This design was run with modified .lib files in place of the original ASAP7 PDK's. Gate delays, capacitances and power were changed (see the excerpt below), so these are not the results of the original ASAP7. The PDK's .lef, .gds and wire RC files are unchanged.

**config.mk**
```make
export PLATFORM = asap7
export DESIGN_NAME = pipeline_hazard_ctrl_flat
export DESIGN_NICKNAME = d
export VERILOG_FILES = /design/src/rtl/pipeline_hazard_ctrl_if.sv /design/src/rtl/pipeline_hazard_ctrl.sv /design/src/flat_wrapper.sv
export SDC_FILE = /design/constraint.sdc
export NUM_CORES = 1
export LEC_CHECK = 0
export ABC_CLOCK_PERIOD_IN_PS = 460
export BUFFER_PORTS_ARGS = -buffer_cell BUFx2_ASAP7_75t_R
export CAP_MARGIN = 20
export CORE_ASPECT_RATIO = 1.4
export CORE_MARGIN = 3
export CORE_UTILIZATION = 45
export CORNER = TC
export DETAILED_ROUTE_END_ITERATION = 8
export PLACE_DENSITY = 0.72
export SLEW_MARGIN = 25
export SYNTH_ARGS = -nofsm -noshare
export SYNTH_HDL_FRONTEND = slang
export SYNTH_SLANG_ARGS = --single-unit
export TC_NLDM_LIB_FILES = /design/modified/asap7sc7p5t_AO_RVT_TT_nldm_211120.lib /design/modified/asap7sc7p5t_INVBUF_RVT_TT_nldm_220122.lib /design/modified/asap7sc7p5t_OA_RVT_TT_nldm_211120.lib /design/modified/asap7sc7p5t_SIMPLE_RVT_TT_nldm_211120.lib /design/modified/asap7sc7p5t_SEQ_RVT_TT_nldm_220123.lib
```
**constraint.sdc**
```tcl
# times in ps, capacitances in fF
create_clock -name clk -period 460 [get_ports clk]
set_input_delay 23 -clock clk [delete_from_list [all_inputs] [get_ports clk]]
set_output_delay 23 -clock clk [all_outputs]
set_load 0.5 [all_outputs]
```
**src/rtl/pipeline_hazard_ctrl_if.sv**
```systemverilog
// Hazard-controller bundle: IF/ID and ID/EX hazard fields plus MDU handshake in,
// stall/flush/MDU controls and status out.
interface pipeline_hazard_ctrl_if #(
    parameter int unsigned CNT_W = 32
);
    logic [4:0]       rs1_IF;
    logic [4:0]       rs2_IF;
    logic             rs1_used_IF;
    logic             rs2_used_IF;
    logic [4:0]       rd_EX;
    logic             rf_wr_en_EX;
    logic [2:0]       dm_rd_ctrl_EX;
    logic             m_sel_EX;
    logic             redirect_EX;
    logic             mdu_done;
    logic             mdu_start;
    logic             stall_ifr;
    logic             flush_ifr;
    logic             stall_idc;
    logic             flush_idc;
    logic             stall_ex;
    logic             mdu_err;
    logic [CNT_W-1:0] stall_cycles;

    // Pipeline side: drives hazard fields and MDU completion, consumes controls.
    modport master (
        output rs1_IF, rs2_IF, rs1_used_IF, rs2_used_IF, rd_EX, rf_wr_en_EX,
               dm_rd_ctrl_EX, m_sel_EX, redirect_EX, mdu_done,
        input  mdu_start, stall_ifr, flush_ifr, stall_idc, flush_idc, stall_ex,
               mdu_err, stall_cycles
    );

    // Controller side.
    modport slave (
        input  rs1_IF, rs2_IF, rs1_used_IF, rs2_used_IF, rd_EX, rf_wr_en_EX,
               dm_rd_ctrl_EX, m_sel_EX, redirect_EX, mdu_done,
        output mdu_start, stall_ifr, flush_ifr, stall_idc, flush_idc, stall_ex,
               mdu_err, stall_cycles
    );
endinterface

```
**src/rtl/pipeline_hazard_ctrl.sv**
```systemverilog
// Central hazard controller: load-use bubbles, MDU start/done sequencing with
// timeout, redirect flushes and a saturating stall-cycle counter.
module pipeline_hazard_ctrl #(
    parameter int unsigned MDU_TIMEOUT = 64,
    parameter int unsigned CNT_W       = 32
) (
    input  logic                 clk,
    input  logic                 reset,
    pipeline_hazard_ctrl_if.slave bus
);

    localparam int unsigned TMO_W = (MDU_TIMEOUT > 1) ? $clog2(MDU_TIMEOUT) : 1;
    localparam logic [TMO_W-1:0] TMO_LAST = TMO_W'(MDU_TIMEOUT - 1);

    typedef enum logic [1:0] {
        IDLE      = 2'd0,
        MDU_START = 2'd1,
        MDU_WAIT  = 2'd2
    } state_e;

    state_e           state_q, state_d;
    logic [TMO_W-1:0] tmo_q, tmo_d;
    logic             err_q, err_d;
    logic             start_q, start_d;
    logic [CNT_W-1:0] cyc_q, cyc_d;

    logic rs1_hit, rs2_hit, load_use;
    logic stall_ifr, flush_ifr, stall_idc, flush_idc, stall_ex;

    // Load in ID/EX whose destination is read by the instruction in IF/ID.
    assign rs1_hit  = bus.rs1_used_IF & (bus.rs1_IF == bus.rd_EX);
    assign rs2_hit  = bus.rs2_used_IF & (bus.rs2_IF == bus.rd_EX);
    assign load_use = (bus.dm_rd_ctrl_EX != 3'd0) & bus.rf_wr_en_EX &
                      (bus.rd_EX != 5'd0) & (rs1_hit | rs2_hit);

    always_comb begin
        state_d   = state_q;
        tmo_d     = tmo_q;
        err_d     = err_q;
        stall_ifr = 1'b0;
        flush_ifr = 1'b0;
        stall_idc = 1'b0;
        flush_idc = 1'b0;
        stall_ex  = 1'b0;

        case (state_q)
            IDLE: begin
                // Redirect wins: the younger hazards are wrong-path or already in EX.
                if (bus.redirect_EX) begin
                    flush_ifr = 1'b1;
                    flush_idc = 1'b1;
                end else if (bus.m_sel_EX) begin
                    stall_ifr = 1'b1;
                    stall_idc = 1'b1;
                    stall_ex  = 1'b1;
                    state_d   = MDU_START;
                end else if (load_use) begin
                    stall_ifr = 1'b1;
                    flush_idc = 1'b1;
                end
            end
            MDU_START: begin
                stall_ifr = 1'b1;
                stall_idc = 1'b1;
                stall_ex  = 1'b1;
                tmo_d     = '0;
                state_d   = MDU_WAIT;
            end
            MDU_WAIT: begin
                stall_ifr = 1'b1;
                stall_idc = 1'b1;
                stall_ex  = 1'b1;
                if (bus.mdu_done) begin
                    state_d = IDLE;
                end else if (tmo_q == TMO_LAST) begin
                    err_d   = 1'b1;
                    state_d = IDLE;
                end else begin
                    tmo_d = tmo_q + TMO_W'(1);
                end
            end
            default: state_d = IDLE;
        endcase

        // Outputs are forced quiet for as long as reset is held.
        if (reset) begin
            stall_ifr = 1'b0;
            flush_ifr = 1'b0;
            stall_idc = 1'b0;
            flush_idc = 1'b0;
            stall_ex  = 1'b0;
        end
    end

    assign start_d = (state_d == MDU_START);
    assign cyc_d   = (stall_ifr && (cyc_q != {CNT_W{1'b1}})) ? cyc_q + CNT_W'(1) : cyc_q;

    always_ff @(posedge clk or posedge reset) begin
        if (reset) begin
            state_q <= IDLE;
            tmo_q   <= '0;
            err_q   <= 1'b0;
            start_q <= 1'b0;
            cyc_q   <= '0;
        end else begin
            state_q <= state_d;
            tmo_q   <= tmo_d;
            err_q   <= err_d;
            start_q <= start_d;
            cyc_q   <= cyc_d;
        end
    end

    assign bus.mdu_start    = start_q;
    assign bus.stall_ifr    = stall_ifr;
    assign bus.flush_ifr    = flush_ifr;
    assign bus.stall_idc    = stall_idc;
    assign bus.flush_idc    = flush_idc;
    assign bus.stall_ex     = stall_ex;
    assign bus.mdu_err      = err_q;
    assign bus.stall_cycles = cyc_q;

endmodule

```
**src/flat_wrapper.sv**
```systemverilog
// flat-port wrapper written by rule: the top's interface ports become plain ports
module pipeline_hazard_ctrl_flat 
#(
    parameter int unsigned MDU_TIMEOUT = 64,
    parameter int unsigned CNT_W       = 32
)
  (clk, reset, bus_rs1_IF, bus_rs2_IF, bus_rs1_used_IF, bus_rs2_used_IF, bus_rd_EX, bus_rf_wr_en_EX, bus_dm_rd_ctrl_EX, bus_m_sel_EX, bus_redirect_EX, bus_mdu_done, bus_mdu_start, bus_stall_ifr, bus_flush_ifr, bus_stall_idc, bus_flush_idc, bus_stall_ex, bus_mdu_err, bus_stall_cycles);
  pipeline_hazard_ctrl_if #(.CNT_W(CNT_W)) bus_i ();
  input  logic clk;
  input  logic reset;
  input wire logic [$bits(bus_i.rs1_IF)-1:0] bus_rs1_IF;
  input wire logic [$bits(bus_i.rs2_IF)-1:0] bus_rs2_IF;
  input wire logic [$bits(bus_i.rs1_used_IF)-1:0] bus_rs1_used_IF;
  input wire logic [$bits(bus_i.rs2_used_IF)-1:0] bus_rs2_used_IF;
  input wire logic [$bits(bus_i.rd_EX)-1:0] bus_rd_EX;
  input wire logic [$bits(bus_i.rf_wr_en_EX)-1:0] bus_rf_wr_en_EX;
  input wire logic [$bits(bus_i.dm_rd_ctrl_EX)-1:0] bus_dm_rd_ctrl_EX;
  input wire logic [$bits(bus_i.m_sel_EX)-1:0] bus_m_sel_EX;
  input wire logic [$bits(bus_i.redirect_EX)-1:0] bus_redirect_EX;
  input wire logic [$bits(bus_i.mdu_done)-1:0] bus_mdu_done;
  output wire logic [$bits(bus_i.mdu_start)-1:0] bus_mdu_start;
  output wire logic [$bits(bus_i.stall_ifr)-1:0] bus_stall_ifr;
  output wire logic [$bits(bus_i.flush_ifr)-1:0] bus_flush_ifr;
  output wire logic [$bits(bus_i.stall_idc)-1:0] bus_stall_idc;
  output wire logic [$bits(bus_i.flush_idc)-1:0] bus_flush_idc;
  output wire logic [$bits(bus_i.stall_ex)-1:0] bus_stall_ex;
  output wire logic [$bits(bus_i.mdu_err)-1:0] bus_mdu_err;
  output wire logic [$bits(bus_i.stall_cycles)-1:0] bus_stall_cycles;
  assign bus_i.rs1_IF = bus_rs1_IF;
  assign bus_i.rs2_IF = bus_rs2_IF;
  assign bus_i.rs1_used_IF = bus_rs1_used_IF;
  assign bus_i.rs2_used_IF = bus_rs2_used_IF;
  assign bus_i.rd_EX = bus_rd_EX;
  assign bus_i.rf_wr_en_EX = bus_rf_wr_en_EX;
  assign bus_i.dm_rd_ctrl_EX = bus_dm_rd_ctrl_EX;
  assign bus_i.m_sel_EX = bus_m_sel_EX;
  assign bus_i.redirect_EX = bus_redirect_EX;
  assign bus_i.mdu_done = bus_mdu_done;
  assign bus_mdu_start = bus_i.mdu_start;
  assign bus_stall_ifr = bus_i.stall_ifr;
  assign bus_flush_ifr = bus_i.flush_ifr;
  assign bus_stall_idc = bus_i.stall_idc;
  assign bus_flush_idc = bus_i.flush_idc;
  assign bus_stall_ex = bus_i.stall_ex;
  assign bus_mdu_err = bus_i.mdu_err;
  assign bus_stall_cycles = bus_i.stall_cycles;
  pipeline_hazard_ctrl #(.MDU_TIMEOUT(MDU_TIMEOUT), .CNT_W(CNT_W)) u_core (.clk(clk), .reset(reset), .bus(bus_i));
endmodule
```
**asap7_excerpts/config.mk**
```make
# Some lines of asap7/config.mk
# The design's config.mk overrides what is set with ?=.
export DONT_USE_CELLS          = *x1p*_ASAP7* *xp*_ASAP7*
export DONT_USE_CELLS          += SDF* ICG*
export MIN_ROUTING_LAYER       ?= M2
export MIN_CLK_ROUTING_LAYER   ?= M4
export MAX_ROUTING_LAYER       ?= M7
```
**asap7_excerpts/tech.lef**
```lef
# Some lines of asap7/lef/asap7_tech_1x_201209.lef
LAYER M2
  TYPE ROUTING ;
  DIRECTION HORIZONTAL ;
  WIDTH 0.018 ;
  PITCH 0.045 0.036 ;
END M2
LAYER M3
  TYPE ROUTING ;
  DIRECTION VERTICAL ;
  PITCH 0.036 ;
  WIDTH 0.018 ;
END M3
LAYER M4
  TYPE ROUTING ;
  DIRECTION HORIZONTAL ;
  PITCH 0.048 ;
  WIDTH 0.024 ;
END M4
LAYER M5
  TYPE ROUTING ;
  DIRECTION VERTICAL ;
  PITCH 0.048 ;
  WIDTH 0.024 ;
END M5
LAYER M6
  TYPE ROUTING ;
  DIRECTION HORIZONTAL ;
  PITCH 0.064 ;
  WIDTH 0.032 ;
END M6
LAYER M7
  TYPE ROUTING ;
  DIRECTION VERTICAL ;
  PITCH 0.064 ;
  WIDTH 0.032 ;
  TYPE ROUTING ;
  DIRECTION VERTICAL ;
END M7
# Some lines of asap7/lef/asap7sc7p5t_28_R_1x_220121a.lef
SITE asap7sc7p5t
  CLASS CORE ;
  SIZE 0.054 BY 0.270 ;
END asap7sc7p5t
```
**asap7_excerpts/setRC.tcl**
```tcl
# Some lines of asap7/setRC.tcl
# kohm/um and fF/um, for estimates until the routed wires are extracted.
set_layer_rc -layer M2 -resistance 4.62311E-02 -capacitance 1.84542E-01
set_layer_rc -layer M3 -resistance 3.63251E-02 -capacitance 1.53955E-01
set_layer_rc -layer M4 -resistance 2.03083E-02 -capacitance 1.89434E-01
set_layer_rc -layer M5 -resistance 1.93005E-02 -capacitance 1.71593E-01
set_layer_rc -layer M6 -resistance 1.18619E-02 -capacitance 1.76146E-01
set_layer_rc -layer M7 -resistance 1.25311E-02 -capacitance 1.47030E-01
set_wire_rc -signal -resistance 3.23151E-02 -capacitance 1.73323E-01
set_wire_rc -clock -resistance 5.13971E-02 -capacitance 1.44549E-01
```
**asap7_excerpts/modified/cells.lib**
```liberty
/* modified .lib: these are not the original PDK's values */
/* An excerpt, not the whole library; the values are the modified ones that the flow read. It holds,
   for a selection of cell families, the type with the most total area after synthesis of the first
   run. It also covers part of the worst setup path after synthesis of the first run. Some of that
   path's arcs have their delay table, with only the index points near the path's slews and loads.
   Of an arc's conditions, only those that set its delay on the path are kept. The other tables are
   samples, cut to their first index points. All files have the units and conditions of the first.
   Other cells, attributes and tables are omitted. */
/* /design/modified/asap7sc7p5t_AO_RVT_TT_nldm_211120.lib (modified) */
library (asap7sc7p5t_AO_RVT_TT_nldm_211120) {
  delay_model : table_lookup;
  capacitive_load_unit (1,ff);
  leakage_power_unit : "1pW";
  time_unit : "1ps";
  voltage_unit : "1V";
  nom_voltage : 0.7;
  lu_table_template (delay_template_7x7_x1) {
    variable_1 : input_net_transition;
    variable_2 : total_output_net_capacitance;
  }
  cell (AO31x2_ASAP7_75t_R) {
    area : 0.23328;
    pin (Y) {
      direction : output;
      function : "(A1 * A2 * A3) + (B)";
      timing () {
        related_pin : "B";
        timing_sense : positive_unate;
        timing_type : combinational;
        when : "(A1 * A2 * !A3)";
        cell_rise (delay_template_7x7_x1) {
          index_1 ("40, 80");
          index_2 ("1.44, 2.88, 5.76, 11.52");
          values ( \
            "40.4463, 45.2384, 53.2004, 67.4163", \
            "51.549, 56.69, 64.9268, 79.3191" \
          );
        }
      }
    }
    pin (A1) {
      direction : input;
      capacitance : 0.886048;
    }
    pin (A2) {
      direction : input;
      capacitance : 0.824752;
    }
    pin (A3) {
      direction : input;
      capacitance : 0.81652;
    }
    pin (B) {
      direction : input;
      capacitance : 0.72942;
    }
  }
  cell (AOI21x1_ASAP7_75t_R) {
    area : 0.11664;
    leakage_power () {
      value : 189.169;
    }
    pin (Y) {
      direction : output;
      function : "(!A1 * !B) + (!A2 * !B)";
    }
    pin (A1) {
      direction : input;
      capacitance : 0.890016;
    }
    pin (A2) {
      direction : input;
      capacitance : 0.770631;
    }
    pin (B) {
      direction : input;
      capacitance : 0.907496;
    }
  }
}
/* /design/modified/asap7sc7p5t_INVBUF_RVT_TT_nldm_220122.lib (modified) */
library (asap7sc7p5t_INVBUF_RVT_TT_nldm_211120) {
  lu_table_template (delay_template_7x7_x1) {
    variable_1 : input_net_transition;
    variable_2 : total_output_net_capacitance;
  }
  power_lut_template (power_template_7x7_x1) {
    variable_1 : input_transition_time;
    variable_2 : total_output_net_capacitance;
  }
  cell (BUFx2_ASAP7_75t_R) {
    area : 0.0729;
    leakage_power () {
      value : 227.831;
    }
    pin (Y) {
      direction : output;
      function : "A";
    }
    pin (A) {
      direction : input;
      capacitance : 0.480851;
    }
  }
  cell (BUFx6f_ASAP7_75t_R) {
    area : 0.1458;
    pin (Y) {
      direction : output;
      function : "A";
      timing () {
        related_pin : "A";
        timing_sense : positive_unate;
        timing_type : combinational;
        cell_rise (delay_template_7x7_x1) {
          index_1 ("20, 40, 80");
          index_2 ("5.76, 11.52");
          values ( \
            "24.5667, 29.2741", \
            "30.1817, 34.9408", \
            "37.8556, 42.6975" \
          );
        }
      }
    }
    pin (A) {
      direction : input;
      capacitance : 1.08258;
    }
  }
  cell (INVx1_ASAP7_75t_R) {
    area : 0.04374;
    leakage_power () {
      value : 112.549;
    }
    pin (Y) {
      direction : output;
      function : "!A";
      internal_power () {
        related_pin : "A";
        rise_power (power_template_7x7_x1) {
          index_1 ("5, 10, 20");
          index_2 ("0.72, 1.44");
          values ( \
            "0.0948293, 0.0973105", \
            "0.0906649, 0.0930056", \
            "0.0892047, 0.0906844" \
          );
        }
      }
    }
    pin (A) {
      direction : input;
      capacitance : 0.60133;
    }
  }
  cell (INVx4_ASAP7_75t_R) {
    area : 0.08748;
    pin (Y) {
      direction : output;
      function : "!A";
      timing () {
        related_pin : "A";
        timing_sense : negative_unate;
        timing_type : combinational;
        cell_rise (delay_template_7x7_x1) {
          index_1 ("40, 80, 160");
          index_2 ("2.88, 5.76");
          values ( \
            "25.7383, 34.7552", \
            "34.6286, 46.9866", \
            "46.6918, 63.9751" \
          );
        }
      }
    }
    pin (A) {
      direction : input;
      capacitance : 2.26636;
    }
  }
}
/* /design/modified/asap7sc7p5t_OA_RVT_TT_nldm_211120.lib (modified) */
library (asap7sc7p5t_OA_RVT_TT_nldm_211120) {
  lu_table_template (delay_template_7x7_x1) {
    variable_1 : input_net_transition;
    variable_2 : total_output_net_capacitance;
  }
  cell (OA211x2_ASAP7_75t_R) {
    area : 0.11664;
    pin (Y) {
      direction : output;
      function : "(A1 * B * C) + (A2 * B * C)";
      timing () {
        related_pin : "A1";
        timing_sense : positive_unate;
        timing_type : combinational;
        cell_rise (delay_template_7x7_x1) {
          index_1 ("20, 40");
          index_2 ("1.44, 2.88");
          values ( \
            "47.5942, 54.046", \
            "56.5441, 63.0221" \
          );
        }
      }
    }
    pin (A1) {
      direction : input;
      capacitance : 0.322141;
    }
    pin (A2) {
      direction : input;
      capacitance : 0.341159;
    }
    pin (B) {
      direction : input;
      capacitance : 0.259916;
    }
    pin (C) {
      direction : input;
      capacitance : 0.26694;
    }
  }
  cell (OAI21x1_ASAP7_75t_R) {
    area : 0.11664;
    leakage_power () {
      value : 294.179;
    }
    pin (Y) {
      direction : output;
      function : "(!A1 * !A2) + (!B)";
    }
    pin (A1) {
      direction : input;
      capacitance : 0.734184;
    }
    pin (A2) {
      direction : input;
      capacitance : 0.628648;
    }
    pin (B) {
      direction : input;
      capacitance : 0.825455;
    }
  }
}
/* /design/modified/asap7sc7p5t_SIMPLE_RVT_TT_nldm_211120.lib (modified) */
library (asap7sc7p5t_SIMPLE_RVT_TT_nldm_211120) {
  lu_table_template (delay_template_7x7_x1) {
    variable_1 : input_net_transition;
    variable_2 : total_output_net_capacitance;
  }
  power_lut_template (power_template_7x7_x1) {
    variable_1 : input_transition_time;
    variable_2 : total_output_net_capacitance;
  }
  cell (AND2x2_ASAP7_75t_R) {
    area : 0.08748;
    leakage_power () {
      value : 187.233;
    }
    pin (Y) {
      direction : output;
      function : "(A * B)";
    }
    pin (A) {
      direction : input;
      capacitance : 0.454326;
    }
    pin (B) {
      direction : input;
      capacitance : 0.494743;
    }
  }
  cell (AND4x1_ASAP7_75t_R) {
    area : 0.10206;
    pin (Y) {
      direction : output;
      function : "(A * B * C * D)";
      timing () {
        related_pin : "D";
        timing_sense : positive_unate;
        timing_type : combinational;
        cell_rise (delay_template_7x7_x1) {
          index_1 ("10, 20");
          index_2 ("0.72, 1.44");
          values ( \
            "42.0857, 47.8265", \
            "44.2365, 49.9679" \
          );
        }
      }
    }
    pin (A) {
      direction : input;
      capacitance : 0.558943;
    }
    pin (B) {
      direction : input;
      capacitance : 0.51937;
    }
    pin (C) {
      direction : input;
      capacitance : 0.516346;
    }
    pin (D) {
      direction : input;
      capacitance : 0.533712;
    }
  }
  cell (NAND2x1_ASAP7_75t_R) {
    area : 0.08748;
    leakage_power () {
      value : 155.1;
    }
    pin (Y) {
      direction : output;
      function : "(!A) + (!B)";
    }
    pin (A) {
      direction : input;
      capacitance : 0.92087;
    }
    pin (B) {
      direction : input;
      capacitance : 0.921008;
    }
  }
  cell (NAND2x2_ASAP7_75t_R) {
    area : 0.1458;
    pin (Y) {
      direction : output;
      function : "(!A) + (!B)";
      timing () {
        related_pin : "B";
        timing_sense : negative_unate;
        timing_type : combinational;
        cell_fall (delay_template_7x7_x1) {
          index_1 ("20, 40");
          index_2 ("1.44, 2.88, 5.76");
          values ( \
            "16.5867, 21.2394, 28.6099", \
            "20.8669, 27.3061, 37.3408" \
          );
        }
      }
    }
    pin (A) {
      direction : input;
      capacitance : 1.78751;
    }
    pin (B) {
      direction : input;
      capacitance : 1.89675;
    }
  }
  cell (NOR3x2_ASAP7_75t_R) {
    area : 0.2916;
    leakage_power () {
      value : 312.911;
    }
    pin (Y) {
      direction : output;
      function : "(!A * !B * !C)";
      timing () {
        related_pin : "A";
        timing_sense : negative_unate;
        timing_type : combinational;
        cell_rise (delay_template_7x7_x1) {
          index_1 ("5, 10");
          index_2 ("1.44, 2.88, 5.76");
          values ( \
            "12.118, 16.0104, 23.5241", \
            "13.8482, 17.7201, 25.4223" \
          );
        }
      }
    }
    pin (A) {
      direction : input;
      capacitance : 2.50308;
    }
    pin (B) {
      direction : input;
      capacitance : 2.44789;
    }
    pin (C) {
      direction : input;
      capacitance : 2.25814;
    }
  }
  cell (OR4x1_ASAP7_75t_R) {
    area : 0.10206;
    leakage_power () {
      value : 167.883;
    }
    pin (Y) {
      direction : output;
      function : "(A) + (B) + (C) + (D)";
      timing () {
        related_pin : "A";
        timing_sense : positive_unate;
        timing_type : combinational;
        cell_rise (delay_template_7x7_x1) {
          index_1 ("5, 10, 20");
          index_2 ("0.72, 1.44");
          values ( \
            "17.4105, 21.3652", \
            "19.5969, 23.533", \
            "23.3571, 27.2955" \
          );
        }
      }
    }
    pin (A) {
      direction : input;
      capacitance : 0.417322;
    }
    pin (B) {
      direction : input;
      capacitance : 0.386298;
    }
    pin (C) {
      direction : input;
      capacitance : 0.383444;
    }
    pin (D) {
      direction : input;
      capacitance : 0.397062;
    }
  }
  cell (TIEHIx1_ASAP7_75t_R) {
    area : 0.04374;
    leakage_power () {
      value : 2.1307;
    }
    pin (H) {
      direction : output;
      function : "1";
    }
  }
  cell (XNOR2x2_ASAP7_75t_R) {
    area : 0.16038;
    leakage_power () {
      value : 319.325;
    }
    pin (Y) {
      direction : output;
      function : "(A * B) + (!A * !B)";
      internal_power () {
        related_pin : "B";
        when : "!A";
        rise_power (power_template_7x7_x1) {
          index_1 ("5, 10");
          index_2 ("1.44, 2.88, 5.76");
          values ( \
            "0.239949, 0.243789, 0.247563", \
            "0.238009, 0.24169, 0.245326" \
          );
        }
      }
    }
    pin (A) {
      direction : input;
      capacitance : 0.719765;
    }
    pin (B) {
      direction : input;
      capacitance : 0.695858;
    }
  }
  cell (XOR2x1_ASAP7_75t_R) {
    area : 0.17496;
    pin (Y) {
      direction : output;
      function : "(A * !B) + (!A * B)";
      timing () {
        related_pin : "B";
        timing_sense : positive_unate;
        timing_type : combinational;
        when : "!A";
        cell_rise (delay_template_7x7_x1) {
          index_1 ("80, 160");
          index_2 ("0.72, 1.44");
          values ( \
            "56.563, 61.8105", \
            "69.7053, 75.2397" \
          );
        }
      }
    }
    pin (A) {
      direction : input;
      capacitance : 1.12406;
    }
    pin (B) {
      direction : input;
      capacitance : 1.12671;
    }
  }
}
/* /design/modified/asap7sc7p5t_SEQ_RVT_TT_nldm_220123.lib (modified) */
library (asap7sc7p5t_SEQ_RVT_TT_nldm_220123) {
  lu_table_template (delay_template_7x7) {
    variable_1 : input_net_transition;
    variable_2 : total_output_net_capacitance;
  }
  power_lut_template (passive_power_template_7x1) {
    variable_1 : input_transition_time;
  }
  cell (DFFASRHQNx1_ASAP7_75t_R) {
    area : 0.37908;
    leakage_power () {
      value : 533.827;
    }
    pin (QN) {
      direction : output;
      function : "IQN";
      timing () {
        related_pin : "CLK";
        timing_sense : non_unate;
        timing_type : rising_edge;
        cell_rise (delay_template_7x7) {
          index_1 ("5, 10");
          index_2 ("2.88, 5.76");
          values ( \
            "120.253, 146.351", \
            "123.451, 149.551" \
          );
        }
      }
    }
    pin (CLK) {
      direction : input;
      capacitance : 0.342545;
      internal_power () {
        when : "(!D * !RESETN * !SETN * !QN)";
        rise_power (passive_power_template_7x1) {
          index_1 ("5, 10, 20");
          values ( \
            "0.138847, 0.137336, 0.134799" \
          );
        }
      }
    }
    pin (D) {
      direction : input;
      capacitance : 0.415642;
    }
    pin (RESETN) {
      direction : input;
      capacitance : 0.547445;
    }
    pin (SETN) {
      direction : input;
      capacitance : 0.798793;
    }
    ff (IQN,IQNN) {
      clear : "!SETN";
      clocked_on : "CLK";
      next_state : "!D";
      preset : "!RESETN";
    }
  }
}
```
# results with the modified .lib
== Yosys cells after proc, flatten, opt, wreduce, memory -nomap -nowiden ==
Index checks and enable logic that the tools add are counted.

* Register bits: 42
* Input port bits: 26
* Word-level logic and storage cells: 55

* Add/subtract/negate cells: 2
* Eq/ne operators: 9
* Muxes and demuxes: 24
* Bitwise gates (word level): 7
* Reduce and logical (&&, ||, !) cells: 8

{| class="wikitable"
|+ Operators with widths
! cell !! count
|-
| adder 32 x 1 -> 32 bit, second input constant || 1
|-
| != test 32 bit, second input constant || 1
|-
| 2-to-1 mux 1 bit || 14
|-
| 2-to-1 mux 6 bit || 2
|-
| case mux 6 bit (2 select lines) || 1
|-
| equality test 5 bit || 2
|-
| 2-to-1 mux 2 bit || 4
|-
| adder 6 x 1 -> 6 bit, second input constant || 1
|-
| equality test 6 bit, second input constant || 1
|-
| case mux 2 bit (3 select lines) || 1
|-
| AND reduction 3 bit || 2
|-
| bitwise AND 1 bit || 5
|-
| nonzero test 5 bit || 1
|-
| equality test 2 x 1 -> 1 bit, second input constant || 2
|-
| != test 2 bit, second input constant || 2
|-
| case mux 1 bit (2 select lines) || 2
|-
| nonzero test 3 bit || 1
|-
| equality test 2 bit, second input constant || 1
|-
| logical NOT 2 bit || 1
|-
| nonzero test 2 bit || 1
|-
| OR reduction 2 bit || 1
|-
| logical AND 1 bit || 1
|-
| inverter 1 bit || 1
|-
| OR 1 bit || 1
|}

== Logic depth before layout (Yosys ltp) ==
Gate-level depths: netlist of the first run.

* Depth after elaboration: 10
* Mapped depth: 8

== Least setup slack after synthesis of the first run ==
Ideal clock, no wire load.

* Path kind: flip-flop to flip-flop
* Start point: reg u_core.state_q[0]
* End point: reg u_core.cyc_q[26] (netlist: u_core.bus.stall_cycles[26])
* Library setup time: 42.0 ps
* Arrival time: 443.0 ps
* Data required time: 418.0 ps
* Path slack: -25.0 ps
* Cell stages (with the launch flop): 9
* Cells stage by stage: DFFASRHQNx1 > XOR2x1 > AO31x2 > NAND2x2 > INVx4 > OA211x2 > BUFx6f > AND4x1 > XNOR2x1

* Longest elaborated chain between the ends: 5
* Elaborated cells on any way between the ends: 7
* Classes of those cells: 2 x eq/ne; 2 x mux; 3 x reduce/logical

{| class="wikitable"
|+ RTL lines
! element !! RTL line !! RTL
|-
| start: declaration || pipeline_hazard_ctrl.sv:21 || <nowiki>state_e state_q, state_d;</nowiki>
|-
| start signal: assignment || pipeline_hazard_ctrl.sv:106 || <nowiki>state_q <= state_d;</nowiki>
|-
| equality test 2 x 1 -> 1 bit / equality test 2 bit (equally long branches) || pipeline_hazard_ctrl.sv:46 || <nowiki>case (state_q)</nowiki>
|-
| OR reduction 2 bit (no line) || -- ||
|-
| case mux 1 bit (2 select lines) * || pipeline_hazard_ctrl.sv:46 ||
|-
| 2-to-1 mux 1 bit * || pipeline_hazard_ctrl.sv:86 || <nowiki>if (reset) begin</nowiki>
|-
| logical AND 1 bit * || pipeline_hazard_ctrl.sv:96 || <nowiki>assign cyc_d = (stall_ifr && (cyc_q != {CNT_W{1'b1}})) ? cyc_q + CNT_W'(1) : cyc_q;</nowiki>
|-
| end signal: assignment || pipeline_hazard_ctrl.sv:110 || <nowiki>cyc_q <= cyc_d;</nowiki>
|-
| end: declaration || pipeline_hazard_ctrl.sv:25 || <nowiki>logic [CNT_W-1:0] cyc_q, cyc_d;</nowiki>
|}

Every way passes the cells marked *; elsewhere a longest branch is shown, timed or not.
A chain may end at the register's enable or synchronous reset.

== Worst setup path in the final report of the first run ==
* Start point: reg u_core.cyc_q[13] (netlist: u_core.bus.stall_cycles[13])
* End point: reg u_core.cyc_q[26] (netlist: u_core.bus.stall_cycles[26])

* Longest elaborated chain between the ends: 2
* Elaborated cells on any way between the ends: 3
* Classes of those cells: 1 x add/sub; 1 x eq/ne; 1 x reduce/logical

{| class="wikitable"
|+ RTL lines
! element
|-
| parallel branches: the longest is 2 deep, another holds adder 32 x 1 -> 32 bit
|}

Several ways; the timed one is not identified.

== The excerpt's cells in the synthesized netlist of the first run ==
{| class="wikitable"
|+ Cells by type
! library cell !! count !! area of all instances (sq um)
|-
| DFFASRHQNx1 || 41 || 15.542
|-
| XNOR2x2 || 21 || 3.368
|-
| INVx1 || 41 || 1.793
|-
| OR4x1 || 15 || 1.531
|-
| AOI21x1 || 7 || 0.816
|-
| AND2x2 || 8 || 0.700
|-
| OAI21x1 || 6 || 0.700
|-
| NOR3x2 || 2 || 0.583
|-
| NAND2x1 || 5 || 0.437
|-
| BUFx2 || 4 || 0.292
|-
| BUFx6f || 2 || 0.292
|-
| AO31x2 || 1 || 0.233
|-
| AND4x1 || 2 || 0.204
|-
| XOR2x1 || 1 || 0.175
|-
| NAND2x2 || 1 || 0.146
|-
| OA211x2 || 1 || 0.117
|-
| INVx4 || 1 || 0.087
|-
| TIEHIx1 || 1 || 0.044
|-
| other types (20) || 76 || 8.763
|-
| total || 236 || 35.823
|}

== Worst setup path after synthesis of the first run, arc by arc ==
Ideal clock, no wire load.

* Path kind: flip-flop to flip-flop
* Clock arrival at the launching flip-flop: 0.0 ps

{| class="wikitable"
|+ Arc by arc
! library cell !! arc !! edges !! slew at the input (ps) !! load capacitance (fF) !! cell delay (ps) !! arrival at the output (ps)
|-
| DFFASRHQNx1 || CLK -> QN || rise -> rise || 0.0 || 4.02 || 127.4 || 127.4
|-
| XOR2x1 || B -> Y || rise -> rise || 90.3 || 0.73 || 58.3 || 185.7
|-
| AO31x2 || B -> Y || rise -> rise || 43.0 || 3.12 || 46.8 || 232.5
|-
| NAND2x2 || B -> Y || rise -> fall || 24.8 || 3.43 || 24.2 || 256.7
|-
| INVx4 || A -> Y || fall -> rise || 60.8 || 1.30 || 24.5 || 281.2
|-
| OA211x2 || A1 -> Y || rise -> rise || 27.9 || 1.08 || 49.5 || 330.7
|-
| BUFx6f || A -> Y || rise -> rise || 20.3 || 6.71 || 25.4 || 356.1
|-
| AND4x1 || D -> Y || rise -> rise || 15.9 || 1.11 || 46.5 || 402.6
|-
| XNOR2x1 || B -> Y || rise -> rise || 26.0 || 0.42 || 40.4 || 443.0
|}

* Arrival time: 443.0 ps
* Data required time: 418.0 ps
* Path slack: -25.0 ps

# results with the modified .lib
==> impl_metrics.tcl, run 1 <==
set metrics [dict create \
    gp_congestion 0.542 \
    ff2ff_setup_slack_ps -15 \
    routed_wl_um 860 \
    crit_buf_inv 0 \
    clk_latency_ps 58 \
    wl_per_cell_um 1.78 \
    setup_ws_ps -15.0 \
    reg2reg_depth 6 \
    ir_drop_uv 1200 \
    dieArea_sq_um 224 \
    slowest_delay_ps 125 \
    drtIter0Drc 71 \
    core-area_sq_um 77.0 \
    critPathLaunchType "flip-flop" \
    ant_nets 0 \
    fillers 452 \
    grt_max_degree 44 \
    yosys_warnings 1 \
    drcViolationCount 0 \
    grt-ovfl-total 0 \
    rsz0062_at_grt "true" \
    dr.pass1.iters 3 \
    initial_utilization 0.465 \
    die_x_um 13.5 \
    synth_flop_cell "DFFASRHQNx1" \
    fin_crit_sh 1.03 \
    worstMarginPinSlew_ps 111 \
    dp.cells 447 \
    synthArstFlopShare 1.00 \
    synthDistinctLibCells 38 \
    ios 65 \
    regToRegEndpoint "u_core.bus.stall_cycles[26]" \
    status "finished with violations" \
    reg2reg_from "u_core.bus.stall_cycles[13]" \
    vias_per_cell 5.64 \
    port_buffers 64 \
    netlist_area_sq_um 35.8 \
    yosys-top-cells-count "DFFASRHQNx1 (41), INVx1 (41), XNOR2x2 (21)" \
    hpwl_um 692 \
    drv_cap 0 \
    die_h_um 16.6 \
    grt_pass1_vias 2674 \
    maxSlewViolCount 0 \
    synth_top_area_share 0.434 \
    slew_headroom 0.653 \
    clock_path_buffers 2 \
    violations "negative setup slack" \
    place_area_sq_um 47.2 \
    finalSetupViolCount 16 \
    crit_cells 6 \
    yosys.area.top_type "DFFASRHQNx1" \
    fmax_mhz 2110 \
    cp_max_fo 7 \
    ys_seq_area_frac 0.434 \
    worstPathRequired_ps 486 \
    cts_root_buf "BUFx2" \
    stdcell_count 484 \
    min_period_ps 475 \
    cts_sinks 41 \
    hold_class "primary input to asynchronous set/reset pin" \
    num_vias 2730 \
    fin_util 0.663 \
    crit_start "u_core.bus.stall_cycles[13]" \
    row_count 38 \
    antennaDiodeCount 0 \
    arrival_ps 501 \
    syn_inst 236 \
    cts.htree.levels 2 \
    critPathTopFamily "simple AND/OR/NAND/NOR gates" \
    crit_path_end_kind "flip-flop" \
    leakagePower_nw 77.0 \
    finalHoldViolations 0 \
    setup_tns_ps -108 \
    numCtsBuffers 5 \
    critPathKind "flip-flop to flip-flop" \
    cp_slowest_cell "DFFASRHQNx1" \
    grt_pass1_wl_mm 1.33 \
    drive_gt1_frac 0.478 \
    cts_tree "built" \
    syn_to_final_growth_pct 42.6 \
    cp_cell_sequence "OR4x1, NOR3x2, AND5x1, OA211x2, AND4x1, XNOR2x1" \
    postSynthAreaPerCell_sq_um 0.152 \
    synthTopCellsByArea "DFFASRHQNx1 (43%), XNOR2x2 (9.4%), XNOR2x1 (5.9%)" \
    power_density_mw_per_mm2 3020 \
    postLayoutCellArea_sq_um 51.1 \
    synth_seq_cells 41 \
    fin_skew_ps 5.14 \
    grt_use_total 0.0461 \
    nNetsFinal 433 \
    clkTransAtPathRegs_ps 36 \
]
## metal layers
metal | vias up | GRT usage | wire length (um)
M1 | 1067 | - | -
M2 | 1472 | 0.0748 | 243
M3 | 146 | 0.0984 | 448
M4 | 45 | 0.0215 | 85
M5 | 0 | 0.0301 | 83
M6 | 0 | 0 | 0
M7 | - | 0 | 0
## final cells by class
| type | instances | area [sq um] | area share |
|---|---|---|---|
| Tap cell | 76 | 2.22 | 0.0434 |
| Multi-Input combinational cell | 140 | 17.7 | 0.347 |
| Timing Repair Buffer | 130 | 10.6 | 0.207 |
| Clock buffer | 8 | 1.01 | 0.0197 |
| Inverter | 48 | 2.23 | 0.0437 |
| Sequential cell | 41 | 15.5 | 0.304 |
| Tie cell | 41 | 1.79 | 0.0351 |
## power breakdown
group	internal (mW)	switching (mW)	total (mW)
clock	0.0193	0.0298	0.0491
combinational	0.0245	0.0311	0.0556
sequential	0.0437	0.00604	0.0497
total	0.0874	0.0669	0.154
## worst min-delay path: cells and delay by family
kind                   cells  cell delay, ps
buffers and inverters      4             118
## worst max path at each step
stage | slack, ps | endpoint
floorplan | -24 | u_core.bus.stall_cycles[26]
global placement | -28 | u_core.bus.stall_cycles[30]
detailed placement | -34 | u_core.bus.stall_cycles[28]
CTS | -16 | u_core.bus.stall_cycles[26]
global route | -28 | u_core.bus.stall_cycles[29]
finish | -15 | u_core.bus.stall_cycles[26]
## state kept, by name (all words and copies together) (netlist names)
| register | count |
|---|---|
| u_core.bus.stall_cycles | 32 |
| u_core.bus.mdu_err | 1 |
| u_core.tmo_q | 6 |
| u_core.state_q | 2 |
## cells in the final DEF, fill, tap and decap left out, types with 2 or more instances in the layout
master,n
BUFx2,76
BUFx3,55
INVx1,41
DFFASRHQNx1,41
TIEHIx1,41
XNOR2x2,21
OR4x1,14
XNOR2x1,12
OR3x1,10
AND2x2,8
AOI21x1,7
AO21x1,7
INVx2,6
OR5x1,6
OAI21x1,6
NOR2x1,5
NAND2x1,5
AND3x1,5
BUFx6f,5
OR4x2,3
AND5x1,3
NOR3x1,3
AND3x2,3
AND4x2,2
AOI22x1,2
NOR3x2,2
AO211x2,2
AND4x1,2
OA21x2,2
## cells by family after synthesis
logic type | Yosys count | share of synthesized area
other | 1 | 0.00122
DFF | 41 | 0.434
AOI/OAI and AO/OA | 30 | 0.103
xor gates and xnor gates | 34 | 0.158
buffers and inverters | 55 | 0.0818
and+or+nand+nor | 75 | 0.222
## per-stage QoR
| step | worst slack (ps) | hold WS, ps | total power [mW] |
|---|---|---|---|
| floorplan | -24.3 | 21.5 | 0.0819 |
| global placement | -28.1 | 48.9 | 0.0998 |
| detailed placement | -34.0 | 49.0 | 0.101 |
| CTS | -16.1 | 1.01 | 0.154 |
| global route | -27.6 | 8.79 | 0.163 |
| finish | -15.0 | 7.84 | 0.154 |
## timing repair
| action | CTS | global route |
|---|---|---|
| endpoints found under the hold margin | 45 | 1 |
| cloned | 1 | 0 |
| hold buffers | 6 | 1 |
| pin swaps | 9 | 6 |
| gates resized for setup | 2 | 3 |
| setup endpoints to repair | 26 | 24 |
| setup buffers | 17 | 4 |
No activity file was read; power rests on OpenSTA's default activity.
==> run 2: changes to the inputs <==
==> constraint.sdc (replaced) <==
# times in ps, capacitances in fF
create_clock -name clk -period 460 [get_ports clk]
set_input_delay 92 -clock clk [delete_from_list [all_inputs] [get_ports clk]]
set_output_delay 92 -clock clk [all_outputs]
set_load 0.5 [all_outputs]
# results with the modified .lib
==> impl_metrics.tcl, run 2 (synthesis results as in run 1) <==
set metrics [dict create \
    status "finished with violations" \
    violations "negative setup slack" \
    globalRoutem4Util 0.0237 \
    dieArea_sq_um 224 \
    slew_headroom 0.728 \
    wl_per_cell_um 1.76 \
    slowest_delay_ps 133 \
    register_area_sq_um 15.5 \
    final_cell_mix "BUFx2 (67), INVx1 (41), BUFx3 (41), DFFASRHQNx1 (41), TIEHIx1 (41)" \
    die_h_um 16.6 \
    critPathLaunchType "flip-flop" \
    setup_ws_ps -21.4 \
    drive_gt1_frac 0.455 \
    routed_wl_um 814 \
    min_period_ps 481 \
    cts_tree "built" \
    power_density_mw_per_mm2 2830 \
    hold_class "primary input to asynchronous set/reset pin" \
    antennaDiodeCount 0 \
    vias_per_cell 5.61 \
    arrival_ps 389 \
    nNetsFinal 412 \
    drv_cap 0 \
    postLayoutCellArea_sq_um 49.8 \
    grt-ovfl-total 0 \
    worstMarginPinSlew_ps 87.0 \
    core-area_sq_um 77.0 \
    row_count 38 \
    grt_pass1_vias 2589 \
    grt_use_total 0.0446 \
    initial_utilization 0.465 \
    fin_skew_ps 5.34 \
    num_vias 2599 \
    multi_input_area_sq_um 18.2 \
    dr.pass1.iters 4 \
    maxSlewViolCount 0 \
    syn_to_final_growth_pct 39.0 \
    finalSetupViolCount 15 \
    drcViolationCount 0 \
    clock_path_buffers 2 \
    ios 65 \
    largest_register_ffs 32 \
    grtUsagem2 0.0723 \
    final_common_cell "BUFx2" \
    ir_drop_uv 1000 \
    grt_max_degree 47 \
    ant_nets 0 \
    fin_util 0.647 \
    cts_root_buf "BUFx2" \
    cp_max_fo 3 \
    die_x_um 13.5 \
    hpwl_um 674 \
    crit_path_end_kind "output pin" \
    cts_sinks 41 \
    cts.htree.levels 2 \
    fmax_mhz 2080 \
    place_area_sq_um 47.3 \
    gp_congestion 0.548 \
    cp_cell_sequence "XOR2x1, AO31x2, NAND2x2, INVx4, BUFx6f, BUFx6f" \
    cp_slowest_cell "DFFASRHQNx1" \
    drtIter0Drc 73 \
    worstPathRequired_ps 368 \
    numCtsBuffers 5 \
    grt_pass1_wl_mm 1.30 \
    worst_path_most_repeated_cell "BUFx6f" \
    grt_util_m3 0.0933 \
    port_buffers 64 \
    clkTransAtPathRegs_ps 35 \
    fin_crit_sh 1.05 \
    finalHoldViolations 0 \
    hold_buffers 0 \
    leakagePower_nw 72.4 \
    clk_latency_ps 57 \
    grt.busiest_layer "M3" \
    rsz0062_at_grt "true" \
    fillers 448 \
    critPathKind "flip-flop to output pin" \
]
run 2: changes by cell type in the layout (fill, tap and decap cells not counted), sizes merged:
cell | before | now
AO211 | 2 | 1
BUF | 138 | 117
OA211 | 1 | 2
run 2: worst paths after layout:
kind	startpoint	slack, ps	cells past startpoint	end
max in group asynchronous	reset	386	3	u_core.bus.stall_cycles[24]
setup reg to reg	u_core.bus.stall_cycles[14]	-16	6	u_core.bus.stall_cycles[26]
hold reg to reg	u_core.bus.mdu_err	99	1	u_core.bus.mdu_err
min in group clk	bus_m_sel_EX	45	2	u_core.state_q[0]
hold / removal	reset	35	3	u_core.bus.stall_cycles[22]
setup / recovery	u_core.state_q[1]	-21	6	bus_stall_ex
run 2: critical path, delay by kind of cell, from the launching register on:
| kind | cells | cell delay [ps] |
|---|---|---|
| DFF | 1 | 133 |
| xor gates and xnor gates | 1 | 67 |
| buffers and inverters | 3 | 64 |
| AOI/OAI and AO/OA | 1 | 39 |
| and+or+nand+nor | 1 | 29 |
run 2: area by class of cell:
cell class / instances / share of cell area
tap: 76 / 0.0445
sequential: 41 / 0.312
multi-input combinational: 140 / 0.365
timing repair buffer: 109 / 0.182
clock buffer: 8 / 0.0146
inverter: 48 / 0.0454
tie: 41 / 0.0360
run 2: metal layers:
metal / routed length [um] / share of wire
M7: 0 / 0
M6: 0 / 0
M5: 85 / 0.10
M4: 90 / 0.11
M3: 411 / 0.50
M2: 227 / 0.28
run 2: stage by stage:
stage / power (mW) / worst slack (ps) / TNS (ps) / std cells / hold slack (ps)
2_1_floorplan: 0.0818 / -19.1 / -112 / 276 / 76.9
5_1_grt: 0.150 / -42.2 / -592 / 463 / 32.2
6_report: 0.141 / -21.4 / -172 / 463 / 35.1
4_1_cts: 0.143 / -23.4 / -163 / 461 / 34.8
3_3_place_gp: 0.100 / -14.0 / -94.4 / 448 / 101
3_5_place_dp: 0.101 / -19.5 / -160 / 448 / 103
run 2: power breakdown:
group / total, mW / internal [mW] / switching [mW]
Sequential: 0.0496 / 0.0437 / 0.00586
Combinational: 0.0512 / 0.0219 / 0.0292
Clock: 0.0403 / 0.0122 / 0.0281
run 2: what timing repair did:
item                       in CTS  in global routing
gates cloned                    1                  0
setup endpoints to repair      26                 30
hold endpoints to repair        0                  0
setup buffers                   4                  2
resized for setup              13                  3
pin swaps                      11                  9
==> run 3: changes to the inputs <==
--- a/config.mk
+++ b/config.mk
@@ -13,7 +13,7 @@
 export CORE_UTILIZATION = 45
 export CORNER = TC
 export DETAILED_ROUTE_END_ITERATION = 8
-export PLACE_DENSITY = 0.72
+export PLACE_DENSITY_LB_ADDON = 0.3
 export SLEW_MARGIN = 25
 export SYNTH_ARGS = -nofsm -noshare
 export SYNTH_HDL_FRONTEND = slang
# results with the modified .lib
==> impl_metrics.tcl, run 3 (synthesis results as in run 1) <==
set metrics [dict create \
    status "finished with violations" \
    violations "negative setup slack" \
    antennaDiodeCount 0 \
    grt_pass1_wl_mm 1.27 \
    fillers 409 \
    setup_tns_ps -220 \
    fin_skew_ps 5.09 \
    final_common_cell "BUFx2" \
    cts_sinks 41 \
    port_buffers 64 \
    clock_path_buffers 2 \
    gp_congestion 0.554 \
    min_period_ps 485 \
    slew_headroom 0.728 \
    drv_cap 0 \
    wl_per_cell_um 1.73 \
    finalSetupViolCount 20 \
    slowest_delay_ps 135 \
    dieArea_sq_um 224 \
    initial_utilization 0.465 \
    core-area_sq_um 77.0 \
    routed_wl_um 804 \
    power_density_mw_per_mm2 2820 \
    largest_register_ffs 32 \
    clkTransAtPathRegs_ps 35 \
    clk_latency_ps 56 \
    final_cell_mix "BUFx2 (66), BUFx3 (44), INVx1 (41), DFFASRHQNx1 (41), TIEHIx1 (41)" \
    crit_buf_inv 2 \
    crit_path_end_kind "output pin" \
    leakagePower_nw 72.2 \
    drcViolationCount 0 \
    dr.pass1.iters 3 \
    numCtsBuffers 5 \
    ant_nets 0 \
    cp_cell_sequence "XOR2x1, AO31x2, NAND2x2, AO21x1, INVx1, BUFx3" \
    cts.htree.levels 2 \
    fin_util 0.640 \
    cp_max_fo 3 \
    worstMarginPinSlew_ps 87.1 \
    syn_to_final_growth_pct 37.7 \
    hold_buffers 0 \
    nNetsFinal 414 \
    setup_ws_ps -25.2 \
    ios 65 \
    arrival_ps 393 \
    fin_crit_sh 1.05 \
    worstPathRequired_ps 368 \
    hold_class "primary input to asynchronous set/reset pin" \
    die_x_um 13.5 \
    grt_pass1_vias 2601 \
    drive_gt1_frac 0.451 \
    cts_root_buf "BUFx2" \
    critPathLaunchType "flip-flop" \
    row_count 38 \
    grt_max_degree 47 \
    critPathTopFamily "flip-flops" \
    vias_per_cell 5.55 \
    maxSlewViolCount 0 \
    num_vias 2574 \
    rsz0062_at_grt "true" \
    fmax_mhz 2060 \
    grt_use_total 0.0435 \
    drtIter0Drc 53 \
    cts_tree "built" \
    hpwl_um 686 \
    cp_slowest_cell "DFFASRHQNx1" \
    ir_drop_uv 987 \
    critPathKind "flip-flop to output pin" \
    finalHoldViolations 0 \
    die_h_um 16.6 \
    grt-ovfl-total 0 \
]
==> run 3: area by class of cell <==
type | instances | area, sq um | area share
Timing Repair Buffer | 112 | 9.32 | 0.189
Multi-Input combinational cell | 139 | 17.6 | 0.357
Inverter | 48 | 2.26 | 0.0458
Clock buffer | 6 | 0.510 | 0.0103
Clock inverter | 1 | 0.0583 | 0.00118
Tap cell | 76 | 2.22 | 0.0449
Sequential cell | 41 | 15.5 | 0.315
Tie cell | 41 | 1.79 | 0.0364
==> run 3: where the power goes <==
group          switching, mW  internal (mW)
logic                 0.0295         0.0232
clock network         0.0281        0.00879
registers            0.00562         0.0437
==> run 3: worst reg2reg max path: stages, from the launching register on <==
cell and delay (ps):
DFFASRHQNx1 135, XOR2x1 68, AO31x2 40, NAND2x2 29
INVx4 20, OA211x2 73, AND3x4 60, BUFx6f 21
NOR2x2 9
==> run 3: final timing paths <==
check / start / to / slack [ps] / cells after the start
max: u_core.state_q[0] / bus_stall_ifr / -25 / 6
min: reset / u_core.tmo_q[4] / 36 / 3
max reg2reg: u_core.state_q[0] / u_core.bus.stall_cycles[27] / -20 / 8
min reg2reg: u_core.bus.mdu_err / u_core.bus.mdu_err / 103 / 1
max in group asynchronous: reset / u_core.bus.stall_cycles[17] / 386 / 3
min in group clk: bus_m_sel_EX / u_core.state_q[0] / 43 / 2
==> run 3: what timing repair did <==
item,in CTS,in global routing
pin swaps,6,4
setup buffers,5,3
endpoints found under the hold margin,0,0
resized for setup,14,2
endpoints found under the setup margin,18,30
==> run 3: stage by stage <==
step           hold slack [ps]  cells  worst slack, ps  power, mW  cell area (sq um)
2_1_floorplan             76.9    276            -19.1     0.0818               37.7
3_3_place_gp               102    449            -12.7      0.101               47.3
3_5_place_dp               106    449            -16.5      0.102               47.3
4_1_cts                   35.8    461            -29.0      0.141               48.9
5_1_grt                   34.0    464            -44.7      0.148               49.3
6_report                  36.4    464            -25.2      0.139               49.3
==> run 3: metal layers <==
layer	track usage	up-vias	routed length [um]
M7	0	-	0
M6	0	0	0
M5	0.0200	0	56
M4	0.0310	41	108
M3	0.0902	139	406
M2	0.0717	1372	232
M1	-	1022	-
